===== src/rtl/queue_rf_mc_if.sv =====
// queue_rf_mc_if: push/pop ports and per-channel status of queue_rf_mc.
// QUEUE_RF_MC_ERR_EN adds sticky overflow/underflow flags and their clear.
interface queue_rf_mc_if #(parameter int N = 4, parameter int W = 32, parameter int C = 4);
  localparam int A = $clog2(N);
  localparam int CW = $clog2(C);
  logic i_push;
  logic [CW-1:0] i_push_ch;
  logic [W-1:0] i_push_dat;
  logic i_pop;
  logic [CW-1:0] i_pop_ch;
  logic [W-1:0] o_pop_dat;
  logic [C-1:0] o_full_w;
  logic [C-1:0] o_empty_w;
  logic [C*(A+1)-1:0] o_cnt_w;
`ifdef QUEUE_RF_MC_ERR_EN
  logic [C-1:0] o_ovf_err;
  logic [C-1:0] o_udf_err;
  logic i_err_clr;
  modport master(output i_push, i_push_ch, i_push_dat, i_pop, i_pop_ch, i_err_clr,
                 input o_pop_dat, o_full_w, o_empty_w, o_cnt_w, o_ovf_err, o_udf_err);
  modport slave(input i_push, i_push_ch, i_push_dat, i_pop, i_pop_ch, i_err_clr,
                output o_pop_dat, o_full_w, o_empty_w, o_cnt_w, o_ovf_err, o_udf_err);
`else
  modport master(output i_push, i_push_ch, i_push_dat, i_pop, i_pop_ch,
                 input o_pop_dat, o_full_w, o_empty_w, o_cnt_w);
  modport slave(input i_push, i_push_ch, i_push_dat, i_pop, i_pop_ch,
                output o_pop_dat, o_full_w, o_empty_w, o_cnt_w);
`endif
endinterface


===== src/rtl/queue_rf_mc.sv =====
// queue_rf_mc: C independent N-deep FIFOs statically partitioned in one shared register file.
// Optional QUEUE_RF_MC_ERR_EN adds sticky per-channel overflow/underflow error flags.
module queue_rf_mc #(
  parameter int N = 4,
  parameter int W = 32,
  parameter int C = 4,
  parameter int FLOP_OUT = 0
) (
  input logic clk,
  input logic rst,
  queue_rf_mc_if.slave q
);
  localparam int A = $clog2(N);
  localparam int CW = $clog2(C);
  localparam logic [A:0] FULL = (A+1)'(N);
  if (FLOP_OUT != 0) begin : g_flop_out_chk
    $error("queue_rf_mc: FLOP_OUT is not supported and must be 0");
  end
  logic [W-1:0] rf [C*N];
  logic [A-1:0] rd_ptr [C];
  logic [A-1:0] wr_ptr [C];
  logic [A:0] cnt [C];
  logic pop_ok, push_ok;
  logic [C-1:0] push_hit, pop_hit;
  // a full channel still takes a push when the same cycle pops it
  always_comb begin
    pop_ok = q.i_pop & (cnt[q.i_pop_ch] != '0);
    push_ok = q.i_push & ((cnt[q.i_push_ch] != FULL) | (pop_ok & (q.i_push_ch == q.i_pop_ch)));
    push_hit = '0;
    pop_hit = '0;
    for (int c = 0; c < C; c++) begin
      push_hit[c] = push_ok & (q.i_push_ch == CW'(c));
      pop_hit[c] = pop_ok & (q.i_pop_ch == CW'(c));
    end
  end
  always_ff @(posedge clk)
    if (push_ok & ~rst) rf[{q.i_push_ch, wr_ptr[q.i_push_ch]}] <= q.i_push_dat;
  always_ff @(posedge clk) begin
    for (int c = 0; c < C; c++) begin
      if (rst) begin
        rd_ptr[c] <= '0;
        wr_ptr[c] <= '0;
        cnt[c] <= '0;
      end else begin
        if (push_hit[c]) wr_ptr[c] <= wr_ptr[c] + A'(1);
        if (pop_hit[c]) rd_ptr[c] <= rd_ptr[c] + A'(1);
        cnt[c] <= cnt[c] + (A+1)'(push_hit[c]) - (A+1)'(pop_hit[c]);
      end
    end
  end
  always_comb begin
    q.o_pop_dat = rf[{q.i_pop_ch, rd_ptr[q.i_pop_ch]}];
    q.o_full_w = '0;
    q.o_empty_w = '0;
    q.o_cnt_w = '0;
    for (int c = 0; c < C; c++) begin
      q.o_full_w[c] = cnt[c] == FULL;
      q.o_empty_w[c] = cnt[c] == '0;
      q.o_cnt_w[c*(A+1) +: A+1] = cnt[c];
    end
  end
`ifdef QUEUE_RF_MC_ERR_EN
  logic [C-1:0] ovf_err, udf_err, ovf_set, udf_set;
  always_comb begin
    ovf_set = '0;
    udf_set = '0;
    for (int c = 0; c < C; c++) begin
      ovf_set[c] = q.i_push & ~push_ok & (q.i_push_ch == CW'(c));
      udf_set[c] = q.i_pop & ~pop_ok & (q.i_pop_ch == CW'(c));
    end
  end
  // a new error in the clearing cycle survives the clear
  always_ff @(posedge clk) begin
    if (rst) begin
      ovf_err <= '0;
      udf_err <= '0;
    end else begin
      ovf_err <= (q.i_err_clr ? '0 : ovf_err) | ovf_set;
      udf_err <= (q.i_err_clr ? '0 : udf_err) | udf_set;
    end
  end
  assign q.o_ovf_err = ovf_err;
  assign q.o_udf_err = udf_err;
`endif
endmodule


===== src/flat_wrapper.sv =====
// flat-port wrapper written by rule: the top's interface ports become plain ports
module queue_rf_mc_flat 
#(
  parameter int N = 4,
  parameter int W = 32,
  parameter int C = 4,
  parameter int FLOP_OUT = 0
)
  (clk, rst, q_i_push, q_i_push_ch, q_i_push_dat, q_i_pop, q_i_pop_ch, q_o_pop_dat, q_o_full_w, q_o_empty_w, q_o_cnt_w);
  queue_rf_mc_if #(.N(N), .W(W), .C(C)) q_i ();
  input logic clk;
  input logic rst;
  input wire logic [$bits(q_i.i_push)-1:0] q_i_push;
  input wire logic [$bits(q_i.i_push_ch)-1:0] q_i_push_ch;
  input wire logic [$bits(q_i.i_push_dat)-1:0] q_i_push_dat;
  input wire logic [$bits(q_i.i_pop)-1:0] q_i_pop;
  input wire logic [$bits(q_i.i_pop_ch)-1:0] q_i_pop_ch;
  output wire logic [$bits(q_i.o_pop_dat)-1:0] q_o_pop_dat;
  output wire logic [$bits(q_i.o_full_w)-1:0] q_o_full_w;
  output wire logic [$bits(q_i.o_empty_w)-1:0] q_o_empty_w;
  output wire logic [$bits(q_i.o_cnt_w)-1:0] q_o_cnt_w;
  assign q_i.i_push = q_i_push;
  assign q_i.i_push_ch = q_i_push_ch;
  assign q_i.i_push_dat = q_i_push_dat;
  assign q_i.i_pop = q_i_pop;
  assign q_i.i_pop_ch = q_i_pop_ch;
  assign q_o_pop_dat = q_i.o_pop_dat;
  assign q_o_full_w = q_i.o_full_w;
  assign q_o_empty_w = q_i.o_empty_w;
  assign q_o_cnt_w = q_i.o_cnt_w;
  queue_rf_mc #(.N(N), .W(W), .C(C), .FLOP_OUT(FLOP_OUT)) u_core (.clk(clk), .rst(rst), .q(q_i));
endmodule

===== config.mk =====
export PLATFORM = ihp-sg13g2
export DESIGN_NAME = queue_rf_mc_flat
export DESIGN_NICKNAME = d
export VERILOG_FILES = /design/src/rtl/queue_rf_mc_if.sv /design/src/rtl/queue_rf_mc.sv /design/src/flat_wrapper.sv
export SDC_FILE = /design/constraint.sdc
export NUM_CORES = 1
export LEC_CHECK = 0
export BUFFER_PORTS_ARGS = -buffer_cell sg13g2_buf_4
export CELL_PAD_IN_SITES_DETAIL_PLACEMENT = 0
export CELL_PAD_IN_SITES_GLOBAL_PLACEMENT = 2
export CORE_MARGIN = 22
export CORE_UTILIZATION = 52
export CTS_BUF_LIST = sg13g2_buf_2
export CTS_CLUSTER_SIZE = 6
export DETAILED_ROUTE_END_ITERATION = 8
export HOLD_SLACK_MARGIN = 0.03
export PLACE_DENSITY_LB_ADDON = 0.15
export RECOVER_POWER = 50
export SYNTH_ARGS = -nofsm -noshare
export SYNTH_HDL_FRONTEND = slang
export SYNTH_SLANG_ARGS = --single-unit

===== constraint.sdc =====
create_clock -name clk -period 3.23 [get_ports clk]
set_clock_uncertainty 0.05 [all_clocks]
set_input_delay 0.1615 -clock clk [delete_from_list [all_inputs] [get_ports clk]]
set_output_delay 0.1615 -clock clk [all_outputs]
set_load 0.02 [all_outputs]

==> results of run 1 <==
-- flip-flops by register name, summed over array words and instances, names as in the netlist --
register / flops
u_core.cnt: 12
u_core.rd_ptr: 8
u_core.rf: 512
u_core.wr_ptr: 8
-- per-layer routing --
layer / GRT usage / vias up / share of wire
Metal3: 0.1623 / 124 / 0.47
Metal2: 0.2220 / 7158 / 0.52
Metal5: 0 / - / 0.00016
Metal1: - / 8128 / -
Metal4: 0.0001074 / 2 / 0.0074
-- critical path, stage by stage --
cell,delay (ns)
dlygate4sd3_1,0.34
dlygate4sd3_1,0.36
buf_1,0.21
xnor2_1,0.14
nand3_1,0.25
dlygate4sd3_1,0.54
nor2_1,0.30
buf_1,0.24
o21ai_1,0.30
buf_1,0.31
buf_2,0.22
mux2_1,0.16
-- through the flow --
step	instances	utilization	total power, mW
6_report	2689	0.6021	14.64
5_1_grt	2689	0.6021	15.16
4_1_cts	2669	0.6009	14.66
3_5_place_dp	2354	0.5660	11.84
3_3_place_gp	2354	0.5660	11.80
2_1_floorplan	2247	-	11.40
-- layout make-up --
cell class                 instances  area, µm²  area share
clock inverter                    67      382.8    0.007064
timing repair buffer             411       4467     0.08242
sequential                       540      26450      0.4881
multi-input combinational        937      17270      0.3187
clock buffer                     177       1606     0.02963
inverter                          17      96.16    0.001774
tie                              540       3919     0.07231
-- logic make-up after synthesis --
family,count (synthesis),share of synthesized area
buffers and inverters,230,0.07455
multiplexers,654,0.3079
other,1,0.0001535
flip-flops,540,0.5594
AO/OA/AOI/OAI,108,0.02381
XOR/XNOR,16,0.004911
AND/OR/NAND/NOR,159,0.02924
-- power breakdown --
group	internal (mW)	total, mW	switching, mW
Combinational	0.954	1.55	0.600
Clock	1.15	2.89	1.73
Sequential	9.95	10.2	0.253
-- final timing paths --
kind                                               endpoint  cells after the start                        start
worst min register to register   u_core.rf[5][24]$_DFFE_PP_                      1   u_core.rf[5][24]$_DFFE_PP_
worst max-delay path            u_core.rf[11][10]$_DFFE_PP_                     12               q_i_push_ch[0]
worst max register to register  u_core.rf[10][10]$_DFFE_PP_                      7  u_core.cnt[0][0]$_SDFF_PP0_
worst min-delay path              u_core.rf[0][3]$_DFFE_PP_                      4              q_i_push_dat[3]
-- synthesized netlist by cell type, types with 2 or more instances --
cell type	instances
buf_4	27
and2_1	7
nor4_1	6
nand3b_1	5
o21ai_1	24
buf_2	27
nand4_1	4
nand2b_1	3
buf_16	28
inv_1	15
buf_1	96
nor3_2	4
or2_1	3
buf_8	35
inv_2	2
nor2b_1	6
nor3_1	7
nor2_1	40
or3_1	3
nand2_1	49
nand3_1	14
a21o_1	6
and3_1	3
dfrbpq_1	540
a22oi_1	67
nand2_2	2
xnor2_1	12
xor2_1	4
mux4_1	135
mux2_1	519
a21oi_1	10
-- timing repair --
item	4_1_cts	5_1_grt
hold buffers	71	20
setup buffers	0	0
endpoints found under the hold margin	540	74
==> metrics.log, run 1 <==
INFO  metric critical_path.endpoint_type = flop
INFO  metric worst_setup_hold_path_clk_slew = ~0.060 ns
INFO  metric vias_in_the_first_global_route = ~17000
INFO  metric whs = 0.1348 ns
INFO  metric cts_resized = 0
INFO  metric maximum_number_of_pins_on_one_net_before_global_route_repair = 17
INFO  metric ios = 92
INFO  metric timing.setup.critical_path_class = primary input to flop
INFO  metric top_post_synthesis_cells_by_area = dfrbpq_1 56%, mux2_1 20%, mux4_1 11%
INFO  metric hold_class = primary input to flop
INFO  metric ys_ff_latch = 540
INFO  metric clk_latency = 0.71 ns
INFO  metric final-max-slew-violation-count = 0
INFO  metric die_height = 345.6 µm
INFO  metric worst_ir_drop_vdd = roughly 0.0038 V
INFO  metric wl_metal4 = ~640 µm
INFO  metric n_fill_cell = 4420
INFO  metric dp.final_hpwl = 61430 µm
INFO  metric leakage_power_summed_over_all_cells = 2552 nW
INFO  metric synth_cell_types = 36
INFO  metric grt_antenna_before_repair = 1
INFO  metric place.port_buffers = 91
INFO  metric synth_warnings = 1
INFO  metric setup_total_negative_slack = 0 ns
INFO  metric avgViaCountPerCell = 5.731
INFO  metric clk_root_buffer_cell = buf_2
INFO  metric synth-seq-area-share = 0.5594
INFO  metric initial_utilization = 0.5254
INFO  metric share_of_cells_above_drive_strength_1 = 0.1119
INFO  metric die_width = 345.6 µm
INFO  metric n_tap_cell = 0
INFO  metric reg_to_reg_setup_timing_slack = approximately 0.62 ns
INFO  metric ys.flop_type = dfrbpq_1
INFO  metric wl_per_cell = 31.85 µm
INFO  metric setup-violations-final = 0
INFO  metric final.setup.worst_slack = 0.2086 ns
INFO  metric groute.usage.overall = 0.09472
INFO  metric h-tree-depth = 5
INFO  metric synthesis.instances = about 1700
INFO  metric timing.fmax = about 330 MHz
INFO  metric die_area = 119400 µm²
INFO  metric dr_wl_metal3 = around 40000 µm
INFO  metric detail_route.wirelength = 85650 µm
INFO  metric synthDominantCellAreaShare = 0.5594
INFO  metric numCtsBuffers = 177
INFO  metric arrival_time_of_the_worst_setup_path = 3.54 ns
INFO  metric avg_cell_area_syn = 27.69 µm²
INFO  metric ant_nets = 0
INFO  metric period_needed = 3.021 ns
INFO  metric path_max_fanout = 8
INFO  metric wl_metal2 = between 40000 and 50000 µm
INFO  metric power.density_cell_area = 270.2 nW/µm²
INFO  metric cp.required = 3.75 ns
INFO  metric number_of_max_fanout_violations_in_the_final_report = 1
INFO  metric netlist_area = 47290 µm²
INFO  metric final_cell_area = 54200 µm²
INFO  metric insertedDiodeCount = 0
INFO  metric core_area = 90020 µm²
INFO  metric finalWeightedCongestion = 0.4909
INFO  metric drtPass1Iterations = 6
INFO  metric vias = 15410
INFO  metric final-hold-violation-count = 0
INFO  metric tritoncts_clock_tree = done
INFO  metric tightest_slew = 0.9312 ns
INFO  metric maxSlewHeadroom = 0.6286
INFO  metric drc_errors_left = 0
INFO  metric drv.max_cap_violation_count = 0
INFO  metric top_library_cells_by_usage_in_the_layout_fill_and_taps_aside = 540 x dfrbpq_1, 540 x tiehi, 519 x mux2_1, 209 x buf_2, 209 x buf_1
INFO  metric syn2layout_area_growth = 14.60%
INFO  metric failed_checks = fanout limit
INFO  metric pre_cts_slack = 0.7276 ns
INFO  metric fin_crit_sh = 0.9354
INFO  metric drt_iter0_drc = 604
INFO  metric remaining_global_route_overflow = 0
INFO  metric grt_first_pass_wirelength = 129600 µm
INFO  metric synth_top_area_cell = dfrbpq_1
INFO  metric cts_buffer_depth = 4
INFO  metric cts_num_sinks = 540
INFO  metric detailed_place.area = 50950 µm²
INFO  metric final_net_count = 2664
INFO  metric worst_setup_path_start_kind = primary input
INFO  metric core.rowCount = 79
INFO  metric status = complete, but fails checks
INFO  metric unrepaired_setup_endpoints_after_global_routing = no
Note: power is estimated with default switching activity, not from simulation.
==> run 2, diff against run 1 <==
--- a/config.mk
+++ b/config.mk
@@ -6,6 +6,7 @@
 export NUM_CORES = 1
 export LEC_CHECK = 0
 export BUFFER_PORTS_ARGS = -buffer_cell sg13g2_buf_4
+export CAP_MARGIN = 10
 export CELL_PAD_IN_SITES_DETAIL_PLACEMENT = 0
 export CELL_PAD_IN_SITES_GLOBAL_PLACEMENT = 2
 export CORE_MARGIN = 22
@@ -14,7 +15,7 @@
 export CTS_CLUSTER_SIZE = 6
 export DETAILED_ROUTE_END_ITERATION = 8
 export HOLD_SLACK_MARGIN = 0.03
-export PLACE_DENSITY_LB_ADDON = 0.15
+export PLACE_DENSITY = 0.92
 export RECOVER_POWER = 50
 export SYNTH_ARGS = -nofsm -noshare
 export SYNTH_HDL_FRONTEND = slang
==> metrics.log, run 2 (synthesis results as in run 1) <==
INFO  metric number_of_max_fanout_violations_in_the_final_report = 1 (unchanged)
INFO  metric syn2layout_area_growth = 14.43%
INFO  metric drv.max_cap_violation_count = 0 (unchanged)
INFO  metric final-hold-violation-count = 0 (unchanged)
INFO  metric hold_class = primary input to flop
INFO  metric cts_buffer_depth = 4 (unchanged)
INFO  metric drtPass1Iterations = 5 (-1)
INFO  metric die_width = 345.6 µm (unchanged)
INFO  metric initial_utilization = 0.5254 (unchanged)
INFO  metric ios = 92 (unchanged)
INFO  metric die_area = 119400 µm² (unchanged)
INFO  metric topRoutingLayerUsed = Metal5
INFO  metric h-tree-depth = 5 (unchanged)
INFO  metric grt_antenna_before_repair = 1 (unchanged)
INFO  metric cp.required = 3.02 ns (-0.73 ns)
INFO  metric number_of_setup_buffers_added_after_cts = 0 (unchanged)
INFO  metric critical_path.endpoint_type = output pin
INFO  metric numCtsBuffers = 177 (unchanged)
INFO  metric worst_setup_path_start_kind = flop
INFO  metric timing.setup.critical_path_class = flop to output pin
INFO  metric largest_register_ff_count = 512 (unchanged)
INFO  metric wl_metal4 = 1248 µm (+97%)
INFO  metric drc_errors_left = 0 (unchanged)
INFO  metric timing.hold.worst.start = q_i_push_dat[2]
INFO  metric whs = 0.1159 ns (-0.01889 ns)
INFO  metric tightest_slew = 0.8876 ns (-0.04355 ns)
INFO  metric cts_resized = 0 (unchanged)
INFO  metric dr_wl_metal3 = 38270 µm (-4.7%)
INFO  metric remaining_global_route_overflow = 0 (unchanged)
INFO  metric wl_metal2 = 45780 µm (+2.1%)
INFO  metric finalWeightedCongestion = 0.4895 (-0.29%)
INFO  metric cts_num_sinks = 540 (unchanged)
INFO  metric n_tap_cell = 0 (unchanged)
INFO  metric arrival_time_of_the_worst_setup_path = 2.58 ns (-0.96 ns)
INFO  metric core_area = 90020 µm² (unchanged)
INFO  metric fin_crit_sh = 0.8627 (-0.07270)
INFO  metric worst_setup_hold_path_clk_slew = 0.06 ns (about the same)
INFO  metric share_of_cells_above_drive_strength_1 = 0.1108 (-0.001117)
INFO  metric vias = 15600 (+1.2%)
INFO  metric die_height = 345.6 µm (unchanged)
INFO  metric cts-hold-fix-buffers = 82 (+15%)
INFO  metric drt_iter0_drc = 593 (-1.8%)
INFO  metric core.rowCount = 79 (unchanged)
INFO  metric r2r_start = u_core.cnt[2][1]$_SDFF_PP0_
INFO  metric top_library_cells_by_usage_in_the_layout_fill_and_taps_aside = 540 x dfrbpq_1, 540 x tiehi, 519 x mux2_1, 212 x buf_2, 212 x buf_1
INFO  metric power.density_cell_area = 270.0 nW/µm² (about the same)
INFO  metric ant_nets = 0 (unchanged)
INFO  metric grt_first_pass_wirelength = 129100 µm (-0.36%)
INFO  metric timing.fmax = 358.9 MHz (+8.4%)
INFO  metric maxSlewHeadroom = 0.6460 (+0.01737)
INFO  metric dp.final_hpwl = 60850 µm (-0.95%)
INFO  metric detail_route.wirelength = 85320 µm (-0.38%)
INFO  metric final_util = 0.6011 (-0.0009270)
INFO  metric worst_ir_drop_vdd = 0.003702 V (-1.5%)
INFO  metric avgViaCountPerCell = 5.819 (+1.5%)
INFO  metric setup_total_negative_slack = 0 ns (unchanged)
INFO  metric groute.usage.overall = 0.09391 (-0.0008111)
INFO  metric leakage_power_summed_over_all_cells = 2573 nW (+0.85%)
INFO  metric final_net_count = 2667 (+0.11%)
INFO  metric setup.worst_path.start = u_core.rd_ptr[2][1]$_SDFFCE_PN0P_
INFO  metric setup-violations-final = 0 (unchanged)
INFO  metric clk_root_buffer_cell = buf_2
INFO  metric period_needed = 2.787 ns (-0.2348 ns)
INFO  metric tritoncts_clock_tree = done
INFO  metric unrepaired_setup_endpoints_after_global_routing = no
INFO  metric final-max-slew-violation-count = 0 (unchanged)
INFO  metric maximum_number_of_pins_on_one_net_before_global_route_repair = 17 (unchanged)
INFO  metric place.port_buffers = 91 (unchanged)
INFO  metric clk_latency = 0.72 ns (about the same)
INFO  metric path_max_fanout = 8 (unchanged)
INFO  metric wl_per_cell = 31.84 µm (about the same)
INFO  metric vias_in_the_first_global_route = 17230 (+0.081%)
INFO  metric status = complete, but fails checks
INFO  metric insertedDiodeCount = 0 (unchanged)
INFO  metric failed_checks = fanout limit
==> run 2: worst max-delay path: stages, from the launching register on <==
cell and delay [ns]:
dfrbpq_1 0.21, mux4_1 0.45, buf_1 0.33, buf_2 0.24, buf_1 0.16, mux4_1 0.17, a22oi_1 0.12, nand2_1 0.08
buf_4 0.10
==> run 2: area by class of cell <==
cell class	count	area [µm²]
repair buffers	414	4462
flip-flops and latches	540	26450
fillers	4321	35900
multi-input cells	937	17270
clock inverters	55	308.4
inverters	17	96.16
clock buffers	177	1606
tie cells	540	3919
==> run 2: path summary, 6_finish.rpt <==
path	to	slack [ns]	cells after the start
max	q_o_pop_dat[11]	0.44	8
min	u_core.rf[10][2]$_DFFE_PP_	0.12	4
max reg2reg	u_core.rf[1][15]$_DFFE_PP_	0.65	7
min reg2reg	u_core.rf[8][14]$_DFFE_PP_	0.27	1
==> run 2: power breakdown <==
part	switching, mW	internal, mW
Sequential	0.260	9.95
Clock	1.71	1.14
Combinational	0.605	0.951
==> run 2: layer usage <==
layer / global-route usage / up-vias
Metal5: 0 / -
Metal4: 0.0007157 / 4
Metal3: 0.1518 / 169
Metal2: 0.2309 / 7304
Metal1: - / 8119
==> run 2: metrics by stage <==
| stage | worst slack, ns | std cells | area (µm²) | power, mW |
|---|---|---|---|---|
| finish | 0.4434 | 2680 | 54110 | 14.61 |
| floorplan | 1.611 | 2247 | 51200 | 11.40 |
| CTS | 0.3459 | 2672 | 54200 | 14.61 |
| global route | 0.1956 | 2680 | 54110 | 15.09 |
| detailed placement | 0.7495 | 2358 | 50940 | 11.85 |
| global placement | 0.7576 | 2358 | 50940 | 11.80 |
